## config.mk

```make
export PLATFORM = asap7
export DESIGN_NAME = pwm_bank
export DESIGN_NICKNAME = d
export VERILOG_FILES = /design/src/rtl/pwm_bank.sv
export SDC_FILE = /design/constraint.sdc
export NUM_CORES = 1
export LEC_CHECK = 0
export ABC_AREA = 1
export BUFFER_PORTS_ARGS = -buffer_cell BUFx4_ASAP7_75t_R
export CORE_MARGIN = 1
export CORE_UTILIZATION = 45
export CORNER = TC
export CTS_CLUSTER_SIZE = 24
export DETAILED_ROUTE_END_ITERATION = 10
export GPL_ROUTABILITY_DRIVEN = 0
export PLACE_DENSITY_LB_ADDON = 0.05
export SLEW_MARGIN = 10
export SYNTH_ARGS = -nofsm -noshare
export SYNTH_HDL_FRONTEND = slang
export SYNTH_SLANG_ARGS = --single-unit
```

## constraint.sdc

```tcl
# times in ps, capacitances in fF
create_clock -name clk -period 500 [get_ports clk]
set_clock_uncertainty 20 [all_clocks]
set_input_delay 100 -clock clk [delete_from_list [all_inputs] [get_ports clk]]
set_output_delay 100 -clock clk [all_outputs]
set_load 1 [all_outputs]
```

## src/rtl/pwm_bank.sv

```systemverilog
// Multi-channel PWM generator: shared edge/center-aligned counter, per-channel shadow levels
// that take effect only at period boundaries. Outputs and period_start are registered (1-cycle latency).
module pwm_bank #(
  parameter int              WIDTH  = 8,
  parameter int              NCH    = 3,
  parameter logic [NCH-1:0]  INVERT = '0,
  parameter int              CHW    = 2
) (
  input  logic             clk,
  input  logic             reset,
  input  logic             en,
  input  logic [WIDTH-1:0] top,
  input  logic             center,
  input  logic             wr_en,
  input  logic [CHW-1:0]   wr_ch,
  input  logic [WIDTH-1:0] wr_level,
  output logic [NCH-1:0]   out,
  output logic             period_start
);

  logic [WIDTH-1:0] count, count_nxt;
  logic             down, down_nxt;
  logic [WIDTH-1:0] top_a;
  logic             center_a;
  logic [WIDTH-1:0] shadow     [NCH];
  logic [WIDTH-1:0] shadow_nxt [NCH];
  logic [WIDTH-1:0] level_a    [NCH];
  logic [NCH-1:0]   on;
  logic             load;

  always_comb begin
    for (int c = 0; c < NCH; c++) begin
      shadow_nxt[c] = shadow[c];
      if (wr_en && wr_ch == CHW'(c))
        shadow_nxt[c] = wr_level;
    end
  end

  // Counter sequencing; a wrap is any en=1 edge whose next count is zero.
  always_comb begin
    count_nxt = '0;
    down_nxt  = 1'b0;
    if (en && top_a != '0) begin
      if (!center_a) begin
        count_nxt = (count >= top_a) ? '0 : count + 1'b1;
      end else if (!down) begin
        if (count >= top_a) begin
          count_nxt = top_a - 1'b1;
          down_nxt  = 1'b1;
        end else begin
          count_nxt = count + 1'b1;
        end
      end else begin
        count_nxt = count - 1'b1;
        down_nxt  = 1'b1;
      end
      if (count_nxt == '0)
        down_nxt = 1'b0;
    end
  end

  assign load = !en || (count_nxt == '0);

  always_comb begin
    for (int c = 0; c < NCH; c++)
      on[c] = (count < level_a[c]);
  end

  always_ff @(posedge clk) begin
    if (reset) begin
      count        <= '0;
      down         <= 1'b0;
      top_a        <= '0;
      center_a     <= 1'b0;
      out          <= INVERT;
      period_start <= 1'b0;
      for (int c = 0; c < NCH; c++) begin
        shadow[c]  <= '0;
        level_a[c] <= '0;
      end
    end else begin
      count        <= count_nxt;
      down         <= down_nxt;
      out          <= en ? (on ^ INVERT) : INVERT;
      period_start <= en && (count == '0);
      for (int c = 0; c < NCH; c++)
        shadow[c] <= shadow_nxt[c];
      // Same-edge writes are visible to the load so new data wins.
      if (load) begin
        top_a    <= top;
        center_a <= center;
        for (int c = 0; c < NCH; c++)
          level_a[c] <= shadow_nxt[c];
      end
    end
  end

endmodule

```

==> results of run 1 <==
[layout make-up]
type	instances	area, sq um
timing repair buffer	41	4.14
sequential	70	20.4
fill	774	68.0
clock buffer	14	1.95
multi-input combinational	348	36.9
tap	86	2.51
clock inverter	1	0.0729
inverter	73	3.30
[tightest hold or removal path: stages]
cell     delay [ps]
BUFx4            22
INVx1             9
OAI21x1           9
[through the flow]
step	hold slack (ps)	power [W]	util
2_1_floorplan	44.2	0.000420	-
3_3_place_gp	46.9	0.000444	0.490
3_5_place_dp	47.1	0.000444	0.490
4_1_cts	38.7	0.000574	0.505
5_1_grt	37.4	0.000591	0.505
6_report	41.6	0.000569	0.505
[cells by family after synthesis]
group           share of synthesized area
xor+xnor                           0.0453
fa+ha+maj                         0.00823
buf+inv                             0.101
compound gates                      0.236
flops                               0.320
simple gates                        0.290
[state kept, by name (all words and copies together) (netlist names)]
register      count
level_a          24
shadow           24
count             8
top_a             8
out               3
center_a          1
down              1
period_start      1
[worst paths after layout]
kind	depth (start not counted)	startpoint	to	slack, ps
min	3	top[4]	top_a[4]	42
min reg2reg	2	level_a[0][23]	out[2]	45
max	15	top_a[5]	level_a[0][19]	19
max reg2reg	15	top_a[5]	level_a[0][19]	19
[per-layer routing]
metal,GRT usage,wire [microns],vias up
M6,0,0,0
M5,0.0253,26,0
M3,0.149,535,77
M4,0.0172,34,26
M1,-,-,1689
M7,0,0,-
M2,0.167,473,2082
[cell usage after synthesis]
| master | n |
|---|---|
| AND3x1 | 14 |
| OR3x1 | 2 |
| BUFx2 | 9 |
| OAI21x1 | 54 |
| AND2x2 | 5 |
| OA211x2 | 1 |
| BUFx3 | 5 |
| NAND2x2 | 11 |
| DFFHQNx1 | 70 |
| BUFx6f | 8 |
| XOR2x2 | 14 |
| NOR3x1 | 3 |
| BUFx8 | 3 |
| INVx2 | 4 |
| AOI22x1 | 7 |
| NOR2x2 | 1 |
| OA21x2 | 26 |
| AND4x2 | 1 |
| AOI21x1 | 25 |
| MAJx2 | 4 |
| NOR2x1 | 61 |
| NAND3x1 | 7 |
| XNOR2x2 | 4 |
| BUFx4f | 3 |
| AO22x1 | 7 |
| AO21x1 | 11 |
| INVx4 | 1 |
| OR4x2 | 1 |
| AO221x1 | 1 |
| NAND2x1 | 88 |
| INVx1 | 68 |
[power groups by stage]
stage | logic [W] | clock network [W] | registers (W)
final | 0.000233 | 0.000133 | 0.000202
after global routing | 0.000246 | 0.000141 | 0.000203
after CTS | 0.000235 | 0.000136 | 0.000202
after detailed placement | 0.000235 | 0 | 0.000210
after global placement | 0.000234 | 0 | 0.000209
after floorplan | 0.000217 | 0 | 0.000203
==> key figures, run 1 <==
Outcome
  – Run status: finished, final reports clean

STA
  – RSZ-0062 raised after global routing: false
  – FMAX: 2080 MHz
  – Slew headroom: 0.535
  – Worst slew pin tran: 149 ps
  – Setup tns final: 0 ps
  – Post-route clock period utilization: 0.961
  – Final Hold Violating Endpoints: 0
  – Final Max Slew Viols: 0
  – Final Setup Violations: 0
  – Final WS setup: 19.3 ps
  – Tmin final: 481 ps

Synthesis
  – Register bit total from synthesis: 70
  – Post-synth top area cell: DFFHQNx1
  – Mean Syn Cell Area: 0.123 sq um
  – Synth top area share: 0.320
  – Sequential fraction of the synthesis area: 0.320
  – Yosys cell types: 31
  – Net Count, Synth: 542
  – Top cells by area, synth: DFFHQNx1, NAND2x1, OAI21x1
  – Syn Inst Count: 519
  – Synthesized cell area: 63.7 sq um
  – Synth warnings: 2

Hold path
  – Hold Path Class: in -> reg

Die
  – Row count: 43
  – CORE AREA: 137 sq um
  – Die W: 13.9 microns
  – Die area: 193 sq um
  – Starting Density: 0.464
  – Die Ht: 13.9 microns
  – IO Pins: 27

Worst setup path
  – Setup Crit Path Kind: reg -> reg
  – Crit path max-delay family: simple AND/OR/NAND/NOR gates
  – Critical Path End Type: flop
  – CP bufs+invs: 3
  – Slowest CP cell: DFFHQNx1
  – CP most frequent cell: NAND2x1
  – CP Cell Sequence: INVx2, NAND2x1, AOI21x1, OAI21x1, INVx4, NAND2x2, OAI21x1, NAND2x1, AOI21x1, NAND2x1, NOR2x1, AOI21x1, BUFx6f, NAND2x1, OAI21x1
  – Max stage delay on crit path: 84 ps
  – CP startpoint kind: flop
  – Critical Path Fanout Max: 23
  – Worst path arrival time: 511 ps
  – Worst EP required: 530 ps

Routing
  – Detailed-router iteration count before antenna repair: 2
  – Post-DRT Antenna Nets: 0
  – Total wire length: 1070 microns
  – Via count: 3874
  – First-iteration detailed-routing DRC count: 22
  – DRC: 0
  – Via-per-instance ratio: 6.12
  – Routed length per instance: 1.69 microns

Final layout
  – Fin area: 69.3 sq um
  – Most common cell after layout, fill and taps aside: NAND2x1
  – Commonest non-fill, non-tap cells in the layout: NAND2x1, DFFHQNx1, INVx1
  – Area grow syn2layout: 8.69%
  – Nets@finish: 566
  – Share of cells above drive strength 1: 0.236
  – Antenna diodes: 0
  – Fin cells: 633

Power and ir drop
  – Leak: 62.7 nW
  – Pwr/cell area: 8210 nW/um^2
  – Cell Int Power: 0.000353 W
  – Sw frac: 0.379
  – VDD IR-drop max: 3.05 mV
  – Sequential power share: 0.356
  – Net Switching: 0.000216 W
  – Comb power frac: 0.410
  – Clock share of power: 0.234

Clock network
  – CTS tree: built
  – Postcts setup bufs: 0
  – Clock sinks: 70
  – Root buf cell: BUFx4
  – CTS buffer count: 9
  – Worst-skew pair later-pin latency: 63 ps
  – H-Tree Depth: 3
  – Worst-path clk slew: 23 ps
  – Clk buf depth: 2
  – # resized after CTS: 0
  – Cts hold-fix bufs: 0

Placed design
  – Placed Area: 67.3 sq um
  – DP HPWL: 854 microns
  – I/O Buffers: 26
  – Dpl cells: 618
  – Pre-CTS worst setup slack: 30.1 ps

Global routing
  – Vias in the first global route: 3789
  – Total GRT Usage: 0.0736
  – Grt ovf: 0
  – First-pass GRT wire length: 1810 microns
  – Largest net degree at the start of global routing: 25

Run
  – Max_cap viols: 0
Power figures use the tool's default switching activity.
==> inputs of run 2 (changes only) <==
--- a/config.mk
+++ b/config.mk
@@ -10,6 +10,7 @@
 export CORE_MARGIN = 1
 export CORE_UTILIZATION = 45
 export CORNER = TC
+export CTS_BUF_LIST = BUFx4_ASAP7_75t_R
 export CTS_CLUSTER_SIZE = 24
 export DETAILED_ROUTE_END_ITERATION = 10
 export GPL_ROUTABILITY_DRIVEN = 0
==> key figures, run 2 (synthesis results as in run 1) <==
Clock network
  – Worst-path clk slew: 22 ps
  – # resized after CTS: 0
  – CTS buffer count: 9
  – Clock sinks: 70
  – Cts hold-fix bufs: 0
  – Root buf cell: BUFx4
  – H-Tree Depth: 3
  – Clk buf depth: 2
  – Postcts setup bufs: 0
  – Worst-skew pair later-pin latency: 63 ps
  – CTS tree: built

Worst setup path
  – R2R depth: 15
  – Flop-to-flop setup slack: 18 ps
  – CP startpoint kind: flop
  – Slowest CP cell: DFFHQNx1
  – Worst path arrival time: 513 ps
  – Critical Path End Type: flop
  – R2R Path End: level_a[0][19]
  – Critical R2R Launch: top_a[5]
  – CP Cell Sequence: INVx2, NAND2x1, AOI21x1, OAI21x1, INVx4, NAND2x2, OAI21x1, NAND2x1, AOI21x1, NAND2x1, NOR2x1, AOI21x1, BUFx6f, NAND2x1, OAI21x1
  – CP most frequent cell: NAND2x1
  – Setup Crit Path Kind: reg -> reg
  – Critical Path Fanout Max: 23
  – Max stage delay on crit path: 84 ps
  – Worst EP required: 530 ps

Power and ir drop
  – Sw frac: 0.405
  – Sequential power share: 0.380
  – VDD IR-drop max: 2.43 mV
  – Clock share of power: 0.183
  – Cell Int Power: 0.000317 W
  – Leak: 61.6 nW
  – Comb power frac: 0.438
  – Pwr/cell area: 7770 nW/um^2
  – Net Switching: 0.000216 W

Hold path
  – Hold Path Class: in -> reg
  – Hold EP: top_a[5]
  – Hold Crit Start: top[5]
  – WHS Path Cells: 3

Routing
  – Total wire length: 1080 microns
  – First-iteration detailed-routing DRC count: 27
  – Detailed-router iteration count before antenna repair: 2
  – Routed length per instance: 1.70 microns
  – DRC: 0
  – Via count: 3884
  – Post-DRT Antenna Nets: 0
  – Via-per-instance ratio: 6.14

STA
  – Post-route clock period utilization: 0.965
  – FMAX: 2070 MHz
  – Tmin final: 482 ps
  – Final Hold Violating Endpoints: 0
  – Final Max Slew Viols: 0
  – Final Setup Violations: 0
  – Slew headroom: 0.537
  – RSZ-0062 raised after global routing: false
  – Worst slew pin tran: 148 ps
  – Setup tns final: 0 ps

Die
  – Starting Density: 0.464
  – Die area: 193 sq um
  – Die W: 13.9 microns
  – CORE AREA: 137 sq um
  – Die Ht: 13.9 microns
  – IO Pins: 27
  – Row count: 43

Final layout
  – Nets@finish: 566
  – Antenna diodes: 0
  – Fin area: 68.6 sq um
  – Most common cell after layout, fill and taps aside: NAND2x1
  – Commonest non-fill, non-tap cells in the layout: NAND2x1, DFFHQNx1, INVx1
  – Share of cells above drive strength 1: 0.236
  – Largest registers: level_a (24), shadow (24)
  – Area grow syn2layout: 7.64%

Placed design
  – I/O Buffers: 26
  – DP HPWL: 854 microns
  – Placed Area: 67.3 sq um

Global routing
  – Grt ovf: 0
  – Largest net degree at the start of global routing: 25
  – Total GRT Usage: 0.0736
  – Vias in the first global route: 3804
  – First-pass GRT wire length: 1810 microns

Outcome
  – Run status: finished, final reports clean

Run
  – Max_cap viols: 0
run 2: worst max-delay path by stage:
stage / from / to / slack [ps] / cells past startpoint
after floorplan: count[5] / level_a[0][12] / 63 / 15
after global placement: top_a[5] / down / 38 / 14
after detailed placement: top_a[5] / level_a[0][19] / 30 / 15
after CTS: top_a[5] / down / 30 / 14
after global routing: top_a[5] / level_a[0][19] / 10 / 15
final: top_a[5] / level_a[0][19] / 18 / 15
run 2: metal layers:
metal	vias to the layer above	wire length, microns	GRT usage
M4	26	33	0.0172
M1	1689	-	-
M3	75	541	0.150
M2	2094	473	0.166
M7	-	0	0
M6	0	0	0
M5	0	26	0.0253
run 2: layout make-up:
cell class              count  area [sq um]
clock inverters             5         0.335
clock buffers              10          1.02
repair buffers             41          4.14
multi-input cells         348          36.9
flip-flops and latches     70          20.4
inverters                  73          3.30
well taps                  86          2.51
fillers                   773          68.7
run 2: critical path: cells and delay by family, from the launching register on:
kind / cells / cell delay, ps
simple gates: 6 / 126
flops: 1 / 84
buf+inv: 3 / 86
compound gates: 6 / 122
run 2: through the flow:
stage / worst slack, ps / instances / util / hold WS, ps / power [W]
final: 17.7 / 633 / 0.500 / 41.8 / 0.000533
after global routing: 9.71 / 633 / 0.500 / 36.9 / 0.000555
after CTS: 30.3 / 633 / 0.500 / 38.6 / 0.000538
after detailed placement: 30.1 / 618 / 0.490 / 47.1 / 0.000444
after global placement: 37.7 / 618 / 0.490 / 46.9 / 0.000444
after floorplan: 63.2 / 519 / - / 44.2 / 0.000420
run 2: power by group through the flow:
stage	combinational, W	clock, W	sequential, W
2_1_floorplan	0.000217	0	0.000203
3_3_place_gp	0.000234	0	0.000209
3_5_place_dp	0.000235	0	0.000210
4_1_cts	0.000235	0.0000998	0.000202
5_1_grt	0.000246	0.000105	0.000203
6_report	0.000233	0.0000974	0.000202
==> inputs of run 3 (changes only) <==
--- a/config.mk
+++ b/config.mk
@@ -14,7 +14,6 @@
 export CTS_CLUSTER_SIZE = 24
 export DETAILED_ROUTE_END_ITERATION = 10
 export GPL_ROUTABILITY_DRIVEN = 0
-export PLACE_DENSITY_LB_ADDON = 0.05
 export SLEW_MARGIN = 10
 export SYNTH_ARGS = -nofsm -noshare
 export SYNTH_HDL_FRONTEND = slang
==> constraint.sdc (replaced) <==
# times in ps, capacitances in fF
create_clock -name clk -period 530 [get_ports clk]
set_clock_uncertainty 20 [all_clocks]
set_input_delay 106 -clock clk [delete_from_list [all_inputs] [get_ports clk]]
set_output_delay 106 -clock clk [all_outputs]
set_load 1 [all_outputs]
==> key figures, run 3 (synthesis results as in run 1) <==
Outcome
  – Run status: finished, final reports clean

Final layout
  – Nets@finish: 561
  – Commonest non-fill, non-tap cells in the layout: NAND2x1, DFFHQNx1, INVx1
  – Area grow syn2layout: 7.00%
  – Fin cells: 629
  – Share of cells above drive strength 1: 0.230
  – Largest registers: level_a (24), shadow (24)
  – Antenna diodes: 0
  – Most common cell after layout, fill and taps aside: NAND2x1
  – Final core occ: 0.497

Placed design
  – Dpl cells: 613
  – I/O Buffers: 26
  – DP HPWL: 818 microns

STA
  – Tmin final: 487 ps
  – Hold slack: 45.6 ps
  – FMAX: 2050 MHz
  – RSZ-0062 raised after global routing: false
  – Post-route clock period utilization: 0.920
  – Final Max Slew Viols: 0
  – Worst slew pin tran: 194 ps
  – Setup tns final: 0 ps
  – Final Setup Violations: 0
  – Final Hold Violating Endpoints: 0
  – Slew headroom: 0.393

Clock network
  – Postcts setup bufs: 0
  – CTS tree: built
  – Clk buf depth: 2
  – # resized after CTS: 0
  – CTS buffer count: 9
  – Worst-path clk slew: 22 ps
  – Clock sinks: 70
  – Worst-skew pair later-pin latency: 63 ps
  – Cts hold-fix bufs: 0
  – H-Tree Depth: 3
  – Root buf cell: BUFx4

Die
  – Row count: 43
  – Die area: 193 sq um
  – Die Ht: 13.9 microns
  – Starting Density: 0.464
  – IO Pins: 27
  – CORE AREA: 137 sq um
  – Die W: 13.9 microns

Worst setup path
  – CP startpoint kind: flop
  – Critical R2R Launch: top_a[4]
  – Setup Crit Path Kind: reg -> reg
  – Flop-to-flop setup slack: 43 ps
  – Critical Path Fanout Max: 34
  – Worst EP required: 557 ps
  – Worst path arrival time: 514 ps
  – R2R depth: 15
  – Critical Path End Type: flop
  – R2R Path End: level_a[0][17]

Power and ir drop
  – Pwr/cell area: 7380 nW/um^2
  – Leak: 60.9 nW
  – Total Power: 0.000504 W
  – VDD IR-drop max: 2.43 mV

Routing
  – Detailed-router iteration count before antenna repair: 2
  – First-iteration detailed-routing DRC count: 37
  – Via-per-instance ratio: 6.21
  – WL M4: 51 microns
  – Total wire length: 1050 microns
  – Routed length per instance: 1.67 microns
  – Via count: 3904
  – DRC: 0
  – Post-DRT Antenna Nets: 0
  – WL M2: 474 microns
  – WL M3: 506 microns

Hold path
  – Hold Crit Start: shadow[0][9]
  – WHS Path Cells: 2
  – Hold Path Class: reg -> reg
  – Hold EP: level_a[0][9]

Run
  – Max_cap viols: 0

Global routing
  – Grt ovf: 0
  – First-pass GRT wire length: 1770 microns
  – Vias in the first global route: 3710
  – Largest net degree at the start of global routing: 35
  – Total GRT Usage: 0.0712
run 3: cell count changes in the layout (fill, tap and decap cells not counted):
cell / before / now
BUFx3: 12 / 9
BUFx4: 36 / 38
BUFx6f: 3 / 1
INVx2: 7 / 6
run 3: worst max path at each step:
stage | startpoint | cells past startpoint | to | slack (ps)
2_1_floorplan | count[5] | 15 | level_a[0][12] | 93
3_3_place_gp | top_a[5] | 14 | down | 57
3_5_place_dp | top_a[5] | 14 | down | 49
4_1_cts | top_a[5] | 14 | down | 46
5_1_grt | top_a[5] | 15 | level_a[0][16] | 21
6_report | top_a[4] | 15 | level_a[0][17] | 43
run 3: area by class of cell:
cell class	count	area [sq um]
Tap cell	86	2.51
Clock inverter	4	0.277
Fill cell	727	69.1
Inverter	73	3.30
Multi-Input combinational cell	348	36.9
Timing Repair Buffer	36	3.59
Clock buffer	12	1.22
Sequential cell	70	20.4
run 3: per-layer routing:
layer	GRT usage	share of wire	vias up
M1	-	-	1680
M2	0.167	0.45	2097
M3	0.139	0.48	103
M4	0.0224	0.048	24
M5	0.0195	0.019	0
M6	0	0	0
M7	0	0	-
run 3: power breakdown:
part	internal, W	switching (W)	leakage [nW]
Clock	0.0000429	0.0000547	1.71
Sequential	0.000177	0.0000140	15.5
Combinational	0.0000815	0.000134	43.7
Total	0.000301	0.000202	60.9
run 3: stage by stage:
| step | setup WS, ps | cell area (sq um) |
|---|---|---|
| final | 42.6 | 68.2 |
| after CTS | 45.7 | 68.2 |
| after floorplan | 93.2 | 63.7 |
| after detailed placement | 48.9 | 66.7 |
| after global placement | 56.6 | 66.7 |
| after global routing | 21.0 | 68.2 |
run 3: worst max-delay path, stage by stage, from the launching register on:
cell      delay [ps]
DFFHQNx1          81
INVx1             32
NOR2x1            18
AOI21x1           13
OAI21x1           42
INVx4             30
NAND2x2           33
OAI21x1           21
NAND2x1           22
AOI21x1           15
NAND2x1           18
NOR2x1            13
AOI21x1           15
BUFx6f            45
NAND2x1           22
OAI21x1           11
